==> config.mk <==
export PLATFORM = ihp-sg13g2
export DESIGN_NAME = wb_initiator
export DESIGN_NICKNAME = d
export VERILOG_FILES = /design/src/rtl/wb_initiator_pkg.sv /design/src/rtl/wb_initiator.sv
export SDC_FILE = /design/constraint.sdc
export NUM_CORES = 1
export LEC_CHECK = 0
export BUFFER_PORTS_ARGS = -buffer_cell sg13g2_buf_2
export CAP_MARGIN = 20
export CELL_PAD_IN_SITES_DETAIL_PLACEMENT = 0
export CELL_PAD_IN_SITES_GLOBAL_PLACEMENT = 1
export CORE_AREA = 20 20 190 143
export DETAILED_ROUTE_END_ITERATION = 8
export DIE_AREA = 0 0 210 163
export PLACE_DENSITY_LB_ADDON = 0.1
export SLEW_MARGIN = 40
export SYNTH_ARGS = -nofsm -noshare
export SYNTH_HDL_FRONTEND = slang
export SYNTH_SLANG_ARGS = --single-unit
==> constraint.sdc <==
create_clock -name WBs_CLK_i -period 1 [get_ports WBs_CLK_i]
set_input_delay 0.15 -clock WBs_CLK_i [delete_from_list [all_inputs] [get_ports WBs_CLK_i]]
set_output_delay 0.15 -clock WBs_CLK_i [all_outputs]
set_load 0.02 [all_outputs]
==> src/rtl/wb_initiator_pkg.sv <==
// wb_initiator_pkg
// Shared definitions for the single-transaction Wishbone initiator:
//   - state_e                : FSM state encoding (IDLE / BUS / RESP)
//   - DEF_TIMEOUT            : default last counter value at which ACK is accepted
//   - DEF_TIMEOUT_READ_VALUE : default response data returned on a timeout
package wb_initiator_pkg;

  typedef enum logic [1:0] {
    IDLE = 2'd0,
    BUS  = 2'd1,
    RESP = 2'd2
  } state_e;

  localparam int          DEF_TIMEOUT            = 15;
  localparam logic [31:0] DEF_TIMEOUT_READ_VALUE = 32'hBADFABAC;

endpackage

==> src/rtl/wb_initiator.sv <==
// wb_initiator
// Converts a valid/ready command into a single Wishbone classic cycle and
// returns the result on a valid/ready response channel. One transaction is
// outstanding at a time. A bus cycle that sees no ACK within TIMEOUT+1 cycles
// is abandoned and reported with rsp_err_o = 1.
//
// Ports
//   WBs_CLK_i, WBs_RST_i       : clock, synchronous active-high reset
//   cmd_valid_i / cmd_ready_o  : command handshake (ready only in IDLE)
//   cmd_we_i, cmd_adr_i,
//   cmd_byte_stb_i, cmd_dat_i  : command fields, latched on acceptance
//   rsp_valid_o / rsp_ready_i  : response handshake
//   rsp_dat_o, rsp_err_o       : response data and timeout flag
//   WBm_*                      : registered Wishbone master signals
//   busy_o                     : high whenever the FSM is not IDLE
module wb_initiator
  import wb_initiator_pkg::*;
#(
  parameter int                   ADDRWIDTH          = 17,
  parameter int                   DATAWIDTH          = 32,
  parameter int                   TIMEOUT_CNTR_WIDTH = 4,
  parameter int                   TIMEOUT            = DEF_TIMEOUT,
  parameter logic [DATAWIDTH-1:0] TIMEOUT_READ_VALUE = DATAWIDTH'(DEF_TIMEOUT_READ_VALUE)
) (
  input  logic                 WBs_CLK_i,
  input  logic                 WBs_RST_i,

  input  logic                 cmd_valid_i,
  output logic                 cmd_ready_o,
  input  logic                 cmd_we_i,
  input  logic [ADDRWIDTH-1:0] cmd_adr_i,
  input  logic [3:0]           cmd_byte_stb_i,
  input  logic [DATAWIDTH-1:0] cmd_dat_i,

  output logic                 rsp_valid_o,
  input  logic                 rsp_ready_i,
  output logic [DATAWIDTH-1:0] rsp_dat_o,
  output logic                 rsp_err_o,

  output logic [ADDRWIDTH-1:0] WBm_ADR_o,
  output logic                 WBm_CYC_o,
  output logic                 WBm_STB_o,
  output logic                 WBm_WE_o,
  output logic                 WBm_RD_o,
  output logic [3:0]           WBm_BYTE_STB_o,
  output logic [DATAWIDTH-1:0] WBm_WR_DAT_o,
  input  logic [DATAWIDTH-1:0] WBm_RD_DAT_i,
  input  logic                 WBm_ACK_i,

  output logic                 busy_o
);

  localparam logic [TIMEOUT_CNTR_WIDTH-1:0] CNT_LAST = TIMEOUT_CNTR_WIDTH'(TIMEOUT);
  localparam logic [TIMEOUT_CNTR_WIDTH-1:0] CNT_ONE  = TIMEOUT_CNTR_WIDTH'(1);

  state_e                        state_q, state_d;
  logic [TIMEOUT_CNTR_WIDTH-1:0] cnt_q, cnt_d;
  logic [ADDRWIDTH-1:0]          adr_q, adr_d;
  logic                          cyc_q, cyc_d;
  logic                          we_q, we_d;
  logic                          rd_q, rd_d;
  logic [3:0]                    bstb_q, bstb_d;
  logic [DATAWIDTH-1:0]          wdat_q, wdat_d;
  logic [DATAWIDTH-1:0]          rsp_dat_q, rsp_dat_d;
  logic                          rsp_err_q, rsp_err_d;

  always_comb begin
    state_d   = state_q;
    cnt_d     = cnt_q;
    adr_d     = adr_q;
    cyc_d     = cyc_q;
    we_d      = we_q;
    rd_d      = rd_q;
    bstb_d    = bstb_q;
    wdat_d    = wdat_q;
    rsp_dat_d = rsp_dat_q;
    rsp_err_d = rsp_err_q;

    case (state_q)
      IDLE: begin
        // cmd_ready_o is 1 in IDLE, so cmd_valid_i alone completes the handshake
        if (cmd_valid_i) begin
          state_d = BUS;
          cnt_d   = '0;
          adr_d   = {cmd_adr_i[ADDRWIDTH-1:2], 2'b00};  // word-aligned bus address
          cyc_d   = 1'b1;
          we_d    = cmd_we_i;
          rd_d    = ~cmd_we_i;
          bstb_d  = cmd_we_i ? cmd_byte_stb_i : 4'hF;   // reads always fetch the full word
          wdat_d  = cmd_dat_i;
        end
      end

      BUS: begin
        // ACK is tested first so that an ACK arriving on the last allowed
        // cycle is still taken as a normal completion.
        if (WBm_ACK_i) begin
          state_d   = RESP;
          cyc_d     = 1'b0;
          we_d      = 1'b0;
          rd_d      = 1'b0;
          bstb_d    = 4'h0;
          rsp_dat_d = rd_q ? WBm_RD_DAT_i : '0;
          rsp_err_d = 1'b0;
        end else if (cnt_q == CNT_LAST) begin
          state_d   = RESP;
          cyc_d     = 1'b0;
          we_d      = 1'b0;
          rd_d      = 1'b0;
          bstb_d    = 4'h0;
          rsp_dat_d = TIMEOUT_READ_VALUE;
          rsp_err_d = 1'b1;
        end else begin
          cnt_d = cnt_q + CNT_ONE;
        end
      end

      RESP: begin
        if (rsp_ready_i) begin
          state_d = IDLE;
        end
      end

      default: state_d = IDLE;
    endcase
  end

  always_ff @(posedge WBs_CLK_i) begin
    if (WBs_RST_i) begin
      state_q   <= IDLE;
      cnt_q     <= '0;
      adr_q     <= '0;
      cyc_q     <= 1'b0;
      we_q      <= 1'b0;
      rd_q      <= 1'b0;
      bstb_q    <= 4'h0;
      wdat_q    <= '0;
      rsp_dat_q <= '0;
      rsp_err_q <= 1'b0;
    end else begin
      state_q   <= state_d;
      cnt_q     <= cnt_d;
      adr_q     <= adr_d;
      cyc_q     <= cyc_d;
      we_q      <= we_d;
      rd_q      <= rd_d;
      bstb_q    <= bstb_d;
      wdat_q    <= wdat_d;
      rsp_dat_q <= rsp_dat_d;
      rsp_err_q <= rsp_err_d;
    end
  end

  assign cmd_ready_o    = (state_q == IDLE);
  assign busy_o         = (state_q != IDLE);
  assign rsp_valid_o    = (state_q == RESP);
  assign rsp_dat_o      = rsp_dat_q;
  assign rsp_err_o      = rsp_err_q;

  assign WBm_ADR_o      = adr_q;
  assign WBm_CYC_o      = cyc_q;
  assign WBm_STB_o      = cyc_q;
  assign WBm_WE_o       = we_q;
  assign WBm_RD_o       = rd_q;
  assign WBm_BYTE_STB_o = bstb_q;
  assign WBm_WR_DAT_o   = wdat_q;

endmodule

; Word-level counts from Yosys, hierarchy flattened
; Index checks and enable logic that the tools add are counted.
[totals]
regBits = 93
input_bits = 91
[op_classes]
add_sub_neg = 1
n_eq_ne = 8
n_mux = 27
bitwise = 1
reduce_logical = 9
[ops]
columns = op, n
row1 = 32-bit two-way mux, 3
row2 = 4-bit two-way mux, 7
row3 = 4-bit case mux with 2 select lines, 2
row4 = 2-bit two-way mux, 4
row5 = 1-bit two-way mux, 7
row6 = "2-bit inequality test, second input constant", 3
row7 = 1-bit case mux with 2 select lines, 3
row8 = 2-bit case mux with 3 select lines, 1
row9 = 3-bit AND reduction, 2
row10 = 2-bit nonzero test, 3
row11 = "4-bit by 1-bit adder with 4-bit output, second input constant", 1
row12 = "4-bit equality test, second input constant", 1
row13 = 2-bit AND reduction, 2
row14 = 4-bit AND reduction, 1
row15 = "3-bit inequality test, second input constant", 1
row16 = "2-bit by 1-bit equality test with 1-bit output, second input constant", 1
row17 = "2-bit equality test, second input constant", 1
row18 = 2-bit logical NOT, 1
row19 = "2-bit by 1-bit inequality test with 1-bit output, second input constant", 1
row20 = 1-bit inverter, 1

; Logic depth before layout (Yosys ltp)
; Gate-level depths: netlist of the first run.
[logic_depth]
word_depth = 4
depth_mapped = 6
mapped_depth_nobuf = 4

; Least setup slack after synthesis of the first run
; No wires, ideal clock.
[synth_path]
path_type = register to register
from = register state_q[1]
to = register bstb_q[2] (netlist: WBm_BYTE_STB_o[2])
setup_ns = 0.126
t_arrival_ns = 0.790
required_time_ns = 0.874
slack_ns = 0.084
path_stages_with_launch = 7
cell_sequence = dfrbpq_1 -> nor2_2 -> and2_1 -> buf_4 -> buf_8 -> o21ai_1 -> a21oi_1
[synth_between]
elab_chain_len = 3
elab_cells_between_ends = 7
[synth_rtl]
columns = element, line
row1 = start: declaration, wb_initiator.sv:56  ; state_e state_q, state_d;
row2 = start signal: assignment, wb_initiator.sv:141  ; state_q <= state_d;
row3 = 2-bit logical NOT *, --
row4 = named net cmd_ready_o, wb_initiator.sv:29  ; output logic cmd_ready_o,
row5 = 2-bit inequality test (no source line) / 2-bit nonzero test (equally long branches), --
row6 = 3-bit AND reduction (no source line), --
row7 = end signal: assignment, wb_initiator.sv:147  ; bstb_q <= bstb_d;
row8 = end: declaration, wb_initiator.sv:62  ; logic [3:0] bstb_q, bstb_d;
; The timed path passes the listed nets; every way through them passes the cells marked *.
; A chain may end at the register's enable or synchronous reset.

; Final worst setup path of the first run
[layout_path]
from = register state_q[0]
to = output busy_o
[layout_between]
elab_chain_len = 1
[layout_rtl]
columns = element, line
row1 = 2-bit nonzero test, wb_initiator.sv:155  ; assign busy_o = (state_q != IDLE);
row2 = end: declaration, wb_initiator.sv:50  ; output logic busy_o
; No other way between the ends.

==> out/qor.log, run 1 <==
qor: yosys.synth_compound_gate_area_share 12.6%
qor: layout.areaGrowthSynthToFinish 45.7%
qor: timing.tightestPinTransition 0.226 ns
qor: worst_setup_path.path_class register to primary output
qor: outcome.failed_checks fanout limit
qor: yosys.syn_avg_cell_area 18.1 sq um
qor: pwr.power.static_leakage 618 nW
qor: worst_setup_path.endpoint_kind primary output
qor: die.die_w 210 um
qor: clocking.post_cts_hold_buffer_count 0
qor: yosys.syn_inst 418
qor: yosys.synth-warning-count 1
qor: layout.n_antenna_cell 0
qor: layout.layout.cell_area.non_filler 11000 sq um
qor: worst_setup_path.timing.critical_path.required 0.85 ns
qor: layout.nets 832
qor: worst_setup_path.reg2reg_from cnt_q[1]
qor: yosys.synth.yosys.seq_area_share 60.2%
qor: clocking.clock_latency_at_the_later_pin_of_the_worst_skew_pair 0.30 ns
qor: worst_setup_path.crit_path_max_fanout 6
qor: yosys.synth_simple_gate_area_share 21.2%
qor: place.place_hpwl 15.0 mm
qor: route.via_count 3577
qor: die.tapcell.inserted 0
qor: die.die_y 163 um
qor: timing.max_freq 1.04 GHz
qor: timing.post-route-min-period 0.959 ns
qor: route.number_of_nets_with_antenna_violations_after_detailed_routing 0
qor: worst_setup_path.worst_setup_path_endpoint busy_o
qor: timing.number_of_max_fanout_violations_in_the_final_report 1
qor: layout.fillers 1141
qor: grt.grt_pass1_wl 27.3 mm
qor: route.drt_pre_antenna_iters 4
qor: grt.initial_antenna_violation_count 0
qor: place.io_buffers 179
qor: clocking.clock_sink_count 93
qor: worst_setup_path.critical_path.startpoint state_q[0]
qor: worst_setup_path.worst_setup_path_start_kind register
qor: grt.grt_use_total 7.20%
qor: yosys.netlist_area 7570 sq um
qor: yosys.dominant_combinational_cell_family_by_area_after_synthesis simple AND/OR/NAND/NOR gates
qor: timing.clock_skew 0.00525 ns
qor: clocking.tritoncts_clock_tree built
qor: clocking.clock-root-buffer sg13g2_buf_8
qor: route.sum_of_routed_wire_length_over_all_layers 18.4 mm
qor: yosys.yosysTopAreaCellShare 60.2%
qor: die.core_area 19900 sq um
qor: flow_run.maxCapViolCount 0
qor: die.ioPinCount 184
qor: grt.grt_pass1_vias 3951
qor: route.route.detailed.vias_per_inst 4.82
qor: place.placed_cell_area 10000 sq um
qor: grt.grt_start_max_net_pins 17
qor: min_path.min-delay-start cmd_adr_i[10]
qor: yosys.yosys.area.top_type sg13g2_dfrbpq_1
qor: place.globalplace.congestion 0.575
qor: worst_setup_path.ff2ff_path_depth 6
qor: yosys.synth_xor_xnor_area_share 0%
qor: clocking.cts_htree_levels 4
qor: die.fp-row-count 31
qor: die.fp.dieArea 34200 sq um
qor: layout.post_route_cells_drive_above_1_share 35.6%
qor: worst_setup_path.timing.reg2reg.setup_slack 0.06 ns
qor: yosys.synthTopCellsByArea sg13g2_dfrbpq_1 60%, sg13g2_a21oi_1 9.7%, sg13g2_nand2_1 9.5%, sg13g2_nor3_2 4.3%, sg13g2_buf_8 2.5%
qor: timing.post-route-worst-setup-slack 0.0406 ns
qor: timing.grt_setup_unrepaired yes
qor: yosys.synthMuxAreaShare 0%
qor: route.detailedRoute.firstIterationViolations 120
qor: timing.final-max-slew-violation-count 0
qor: route.routed_wire_length_per_instance 24.8 um
qor: place.dp_slack -0.0378 ns
qor: pwr.vdd.ir_drop.worst 0.0419 V
qor: clocking.cts-buffers-inserted 17
qor: min_path.hold_class input pin to register
qor: clocking.cts-root-to-sink-buffers 2
qor: die.initial_utilization 38.1%
qor: yosys.post_synth_cell_types 26
qor: timing.setup_viol 0
qor: timing.final_hold_viol_count 0
qor: worst_setup_path.crit-reg2reg-capture rsp_dat_o[13]
qor: pwr.power 9.81 mW
qor: timing.fin_crit_sh 95.9%
qor: route.route.detailed.drc 0
qor: outcome.outcome complete, but fails checks
qor: timing.timing.max_slew.rel_slack 91.0%
qor: pwr.power_per_standard_cell_area 889 nW/um^2
qor: yosys.ys_seq_elements 93
qor: worst_setup_path.crit_arrival 0.81 ns
qor: clocking.clk_pin_slew_worst_paths 0.03 ns
qor: grt.grt.overflow.total 0
## repair_timing
action / in CTS / in global routing
setup buffers: 2 / 6
endpoints found under the hold margin: 0 / 0
resized for setup: 7 / 26
pin swaps: 1 / 8
setup endpoints to repair: 42 / 76
## report_power, final
group / switching, mW / total, mW / internal, mW
Sequential: 0.0654 / 5.35 / 5.29
Combinational: 0.528 / 0.935 / 0.406
Clock: 1.12 / 3.52 / 2.40
Total: 1.72 / 9.81 / 8.09
## state kept, by name, indices dropped and copies added, names as in the netlist
register	count
WBm_WR_DAT_o	32
WBm_CYC_o	1
rsp_err_o	1
WBm_WE_o	1
WBm_RD_o	1
WBm_BYTE_STB_o	4
state_q	2
cnt_q	4
WBm_ADR_o	15
rsp_dat_o	32
## critical path: stages, from the launching register on
cell,delay [ns]
sg13g2_dfrbpq_2,0.20
sg13g2_nor2_2,0.09
sg13g2_buf_2,0.11
sg13g2_inv_2,0.03
sg13g2_buf_8,0.07
## through the flow
stage / setup TNS (ns) / util (%) / hold slack (ns) / instances
2_1_floorplan: 0 / - / 0.256 / 511
3_3_place_gp: 0 / 50.5 / 0.284 / 715
3_5_place_dp: -0.380 / 50.5 / 0.291 / 715
4_1_cts: 0 / 54.6 / 0.00215 / 737
5_1_grt: -0.0628 / 55.6 / 0.00476 / 742
6_report: 0 / 55.6 / 0.0236 / 742
## cell families after synthesis
logic type             after synthesis
AOI/OAI and AO/OA                  100
other                                2
buffers and inverters               40
DFF                                 93
and+or+nand+nor                    183
## area by class of cell
type,count,area (sq um),share of cell area [%]
multi-input cells,283,2580,23.4
tie cells,95,689,6.25
inverters,6,34.5,0.312
repair buffers,245,2400,21.8
clock buffers,17,749,6.79
clock inverters,3,16.3,0.148
flip-flops and latches,93,4560,41.4
## placed cells by master, fill, tap and decap left out
| master | n |
|---|---|
| sg13g2_nor2b_2 | 1 |
| sg13g2_o21ai_1 | 6 |
| sg13g2_tielo | 2 |
| sg13g2_buf_2 | 194 |
| sg13g2_and4_1 | 1 |
| sg13g2_nor3_1 | 6 |
| sg13g2_nand4_1 | 1 |
| sg13g2_inv_1 | 8 |
| sg13g2_nor3_2 | 21 |
| sg13g2_and2_1 | 11 |
| sg13g2_a21oi_1 | 81 |
| sg13g2_a221oi_1 | 1 |
| sg13g2_buf_8 | 15 |
| sg13g2_nor2_2 | 2 |
| sg13g2_buf_16 | 16 |
| sg13g2_or4_1 | 1 |
| sg13g2_buf_1 | 31 |
| sg13g2_nor2_1 | 22 |
| sg13g2_nand2_2 | 2 |
| sg13g2_a21o_1 | 11 |
| sg13g2_nand3_1 | 12 |
| sg13g2_a21oi_2 | 1 |
| sg13g2_nand2_1 | 97 |
| sg13g2_nor2b_1 | 2 |
| sg13g2_buf_4 | 6 |
| sg13g2_dfrbpq_2 | 4 |
| sg13g2_and2_2 | 1 |
| sg13g2_inv_2 | 1 |
| sg13g2_nand2b_1 | 3 |
| sg13g2_tiehi | 93 |
| sg13g2_dfrbpq_1 | 89 |
## cells in the mapped netlist
master / number
sg13g2_o21ai_1: 6
sg13g2_nand2b_1: 3
sg13g2_a221oi_1: 1
sg13g2_tielo: 1
sg13g2_nand2_1: 99
sg13g2_dfrbpq_1: 93
sg13g2_or4_1: 1
sg13g2_tiehi: 1
sg13g2_nor2_1: 22
sg13g2_nor3_1: 7
sg13g2_a21o_1: 11
sg13g2_nor2b_2: 1
sg13g2_a21oi_2: 1
sg13g2_and4_1: 1
sg13g2_nor2_2: 2
sg13g2_nand4_1: 1
sg13g2_inv_1: 6
sg13g2_and2_1: 12
sg13g2_nand3_1: 12
sg13g2_buf_4: 2
sg13g2_nor3_2: 20
sg13g2_nor2b_1: 2
sg13g2_buf_1: 16
sg13g2_a21oi_1: 81
sg13g2_buf_8: 8
sg13g2_buf_2: 8
## worst min-delay path by stage
| stage | end | cells past startpoint |
|---|---|---|
| 2_1_floorplan | WBm_ADR_o[10] | 2 |
| 3_3_place_gp | WBm_WR_DAT_o[31] | 2 |
| 3_5_place_dp | WBm_WR_DAT_o[17] | 2 |
| 4_1_cts | WBm_WR_DAT_o[12] | 3 |
| 5_1_grt | WBm_ADR_o[16] | 3 |
| 6_report | WBm_ADR_o[10] | 3 |
## layer usage
layer / track usage [%] / routed length, um / vias up
Metal1: - / - / 2010
Metal2: 17.2 / 9920 / 1552
Metal3: 12.2 / 8400 / 15
Metal4: 0 / 71 / 0
Metal5: 0 / 0 / -
Power figures use the tool's default switching activity.
==> run 2, diff against run 1 <==
--- a/config.mk
+++ b/config.mk
@@ -9,9 +9,10 @@
 export CAP_MARGIN = 20
 export CELL_PAD_IN_SITES_DETAIL_PLACEMENT = 0
 export CELL_PAD_IN_SITES_GLOBAL_PLACEMENT = 1
-export CORE_AREA = 20 20 190 143
+export CORE_AREA = 25 25 195 148
 export DETAILED_ROUTE_END_ITERATION = 8
-export DIE_AREA = 0 0 210 163
+export DIE_AREA = 0 0 220 173
+export HOLD_SLACK_MARGIN = 0.08
 export PLACE_DENSITY_LB_ADDON = 0.1
 export SLEW_MARGIN = 40
 export SYNTH_ARGS = -nofsm -noshare
==> run 2 against run 1 <==
Compared with the run above: the run still ends with fanout limit unresolved; die area increased by 11%; global-route usage decreased by 0.12 points; critical path depth increased by 2; largest cell class unchanged; highest routed layer unchanged.
==> out/qor.log, run 2 (synthesis results as in run 1) <==
qor: die.tapcell.inserted 0
qor: layout.n_antenna_cell 0
qor: timing.hold_ws 0.101 ns
qor: layout.nets 927
qor: clocking.clock_latency_at_the_later_pin_of_the_worst_skew_pair 0.30 ns
qor: grt.grt_pass1_wl 30.4 mm
qor: min_path.worst_hold_path.num_cells 3
qor: route.number_of_nets_with_antenna_violations_after_detailed_routing 0
qor: die.fp-row-count 32
qor: place.globalplace.congestion 0.561
qor: worst_setup_path.cpLargestDelayFamily compound AO/OA/AOI/OAI gates
qor: worst_setup_path.critical_path.startpoint cnt_q[3]
qor: timing.number_of_max_fanout_violations_in_the_final_report 1
qor: timing.post-route-worst-setup-slack 0.0324 ns
qor: pwr.net-switching-power 1.76 mW
qor: timing.grt_setup_unrepaired yes
qor: worst_setup_path.reg2reg_from cnt_q[3]
qor: worst_setup_path.path_class register to register
qor: route.detailedRoute.firstIterationViolations 169
qor: pwr.power.static_leakage 596 nW
qor: min_path.hold_class input pin to register
qor: layout.areaGrowthSynthToFinish 65.8%
qor: route.drt_pre_antenna_iters 5
qor: route.route.detailed.vias_per_inst 4.85
qor: min_path.end_point_of_the_worst_hold_path WBm_BYTE_STB_o[0]
qor: clocking.clock-root-buffer sg13g2_buf_8
qor: grt.grt_start_max_net_pins 17
qor: die.die_y 173 um
qor: die.core_area 20500 sq um
qor: route.sum_of_routed_wire_length_over_all_layers 20.6 mm
qor: clocking.cts-buffers-inserted 17
qor: pwr.sequentialPowerShare 53.2%
qor: timing.timing.max_slew.rel_slack 92.9%
qor: pwr.vdd.ir_drop.worst 0.0219 V
qor: worst_setup_path.crit_arrival 1.15 ns
qor: die.fp.dieArea 38100 sq um
qor: worst_setup_path.crit-reg2reg-capture rsp_dat_o[6]
qor: worst_setup_path.crit_path_max_fanout 8
qor: outcome.outcome complete, but fails checks
qor: worst_setup_path.critical_path.cell_chain nand4_1, a21oi_2, buf_8, nor2_2, buf_8, a21o_1
qor: worst_setup_path.timing.reg2reg.setup_slack 0.03 ns
qor: pwr.power.internal 8.30 mW
qor: route.route.detailed.drc 0
qor: pwr.power_per_standard_cell_area 802 nW/um^2
qor: layout.post_route_cells_drive_above_1_share 31.5%
qor: layout.top_library_cells_by_usage_in_the_layout_fill_and_taps_aside 191 x sg13g2_buf_2, 99 x sg13g2_nand2_1, 93 x sg13g2_tiehi, 90 x sg13g2_dfrbpq_1, 84 x sg13g2_dlygate4sd3_1
qor: worst_setup_path.worst_setup_path_start_kind register
qor: clocking.clk_pin_slew_worst_paths 0.03 ns
qor: place.post-place-cells 723
qor: timing.fin_crit_sh 96.8%
qor: outcome.failed_checks fanout limit
qor: die.initial_utilization 37.0%
qor: worst_setup_path.slowest_stage sg13g2_dfrbpq_1
qor: worst_setup_path.critPathMaxStageDelay 0.18 ns
qor: pwr.fraction_of_power_consumed_by_combinational_cells 11.8%
qor: timing.final-max-slew-violation-count 0
qor: worst_setup_path.endpoint_kind register
qor: place.io_buffers 179
qor: timing.max_freq 1.03 GHz
qor: grt.initial_antenna_violation_count 0
qor: timing.clock_skew 0.00680 ns
qor: route.via_count 4063
qor: flow_run.maxCapViolCount 0
qor: layout.mostFrequentLayoutCell sg13g2_buf_2
qor: layout.fillers 1089
qor: worst_setup_path.timing.critical_path.required 1.18 ns
qor: worst_setup_path.ff2ff_path_depth 6
qor: clocking.clock_sink_count 93
qor: die.ioPinCount 184
qor: grt.grt_pass1_vias 4336
qor: timing.total_negative_setup_slack 0 ns
qor: min_path.min-delay-start cmd_byte_stb_i[0]
qor: grt.grt_use_total 7.09%
qor: pwr.sw_frac_of_total 17.5%
qor: clocking.cts_htree_levels 4
qor: layout.final_cells 837
qor: route.routed_wire_length_per_instance 24.6 um
qor: place.dp_slack -0.0232 ns
qor: die.die_w 220 um
qor: clocking.cts-root-to-sink-buffers 2
qor: timing.final_hold_viol_count 0
qor: clocking.tritoncts_clock_tree built
qor: timing.post-route-min-period 0.968 ns
qor: worst_setup_path.path_common_cell sg13g2_buf_8
qor: place.place_hpwl 15.7 mm
qor: worst_setup_path.crit_buf_inv 2
qor: grt.grt.overflow.total 0
qor: pwr.power.share.clock 35.0%
qor: timing.setup_viol 0
qor: timing.tightestPinTransition 0.179 ns
-- run 2: cell count changes in the layout (fill, tap and decap cells not counted), moves of 2 or more --
cell                  change
sg13g2_nand2_1            +2
sg13g2_dlygate4sd3_1     +84
sg13g2_a21oi_2            +2
sg13g2_nand2_2            -2
sg13g2_buf_1             +10
sg13g2_buf_8              +5
sg13g2_buf_2              -3
sg13g2_a21oi_1            -2
-- run 2: cell type report --
cell class                      instances  area, sq um  share of cell area, %
Sequential cell                        93         4560                   36.3
Timing Repair Buffer                  340         3920                   31.2
Multi-Input combinational cell        283         2580                   20.5
Clock buffer                           17          749                   5.97
Tie cell                               95          689                   5.49
Inverter                                6         38.1                  0.303
Clock inverter                          3         16.3                  0.130
-- run 2: worst reg2reg max path: stages (launching register included) --
cell and delay (ns):
sg13g2_dfrbpq_1 0.18, sg13g2_nand4_1 0.18, sg13g2_a21oi_2 0.14, sg13g2_buf_8 0.10
sg13g2_nor2_2 0.05, sg13g2_buf_8 0.09, sg13g2_a21o_1 0.11
-- run 2: how the worst max path moves through the flow --
stage	endpoint	cells past startpoint
floorplan	WBm_BYTE_STB_o[2]	6
global placement	rsp_dat_o[18]	6
global route	WBm_BYTE_STB_o[2]	6
detailed placement	WBm_WR_DAT_o[18]	6
finish	rsp_dat_o[6]	6
CTS	busy_o	4
-- run 2: power by group through the flow --
stage,Sequential (mW),Clock [mW],Combinational [mW]
after floorplan,5.49,0,0.387
after global routing,5.37,3.74,1.30
final,5.35,3.53,1.19
after global placement,5.39,0,0.893
after CTS,5.35,3.61,1.12
after detailed placement,5.40,0,0.903
-- run 2: routing by layer --
metal / global-route usage, % / routed length [um]
Metal5: 0 / 0
Metal4: 0 / 93
Metal3: 11.1 / 8580
Metal2: 17.9 / 11900
-- run 2: stage by stage --
| stage | cell area (sq um) | util (%) | power [mW] |
|---|---|---|---|
| floorplan | 8250 | - | 5.88 |
| global placement | 10100 | 49.2 | 6.28 |
| detailed placement | 10100 | 49.3 | 6.30 |
| CTS | 12300 | 59.9 | 10.1 |
| global route | 12600 | 61.3 | 10.4 |
| finish | 12600 | 61.3 | 10.1 |
-- run 2: timing repair --
item	4_1_cts	5_1_grt
resized for setup	9	33
pin swaps	1	19
endpoints found under the setup margin	20	79
endpoints found under the hold margin	84	0
setup buffers	1	9
hold buffers	84	0
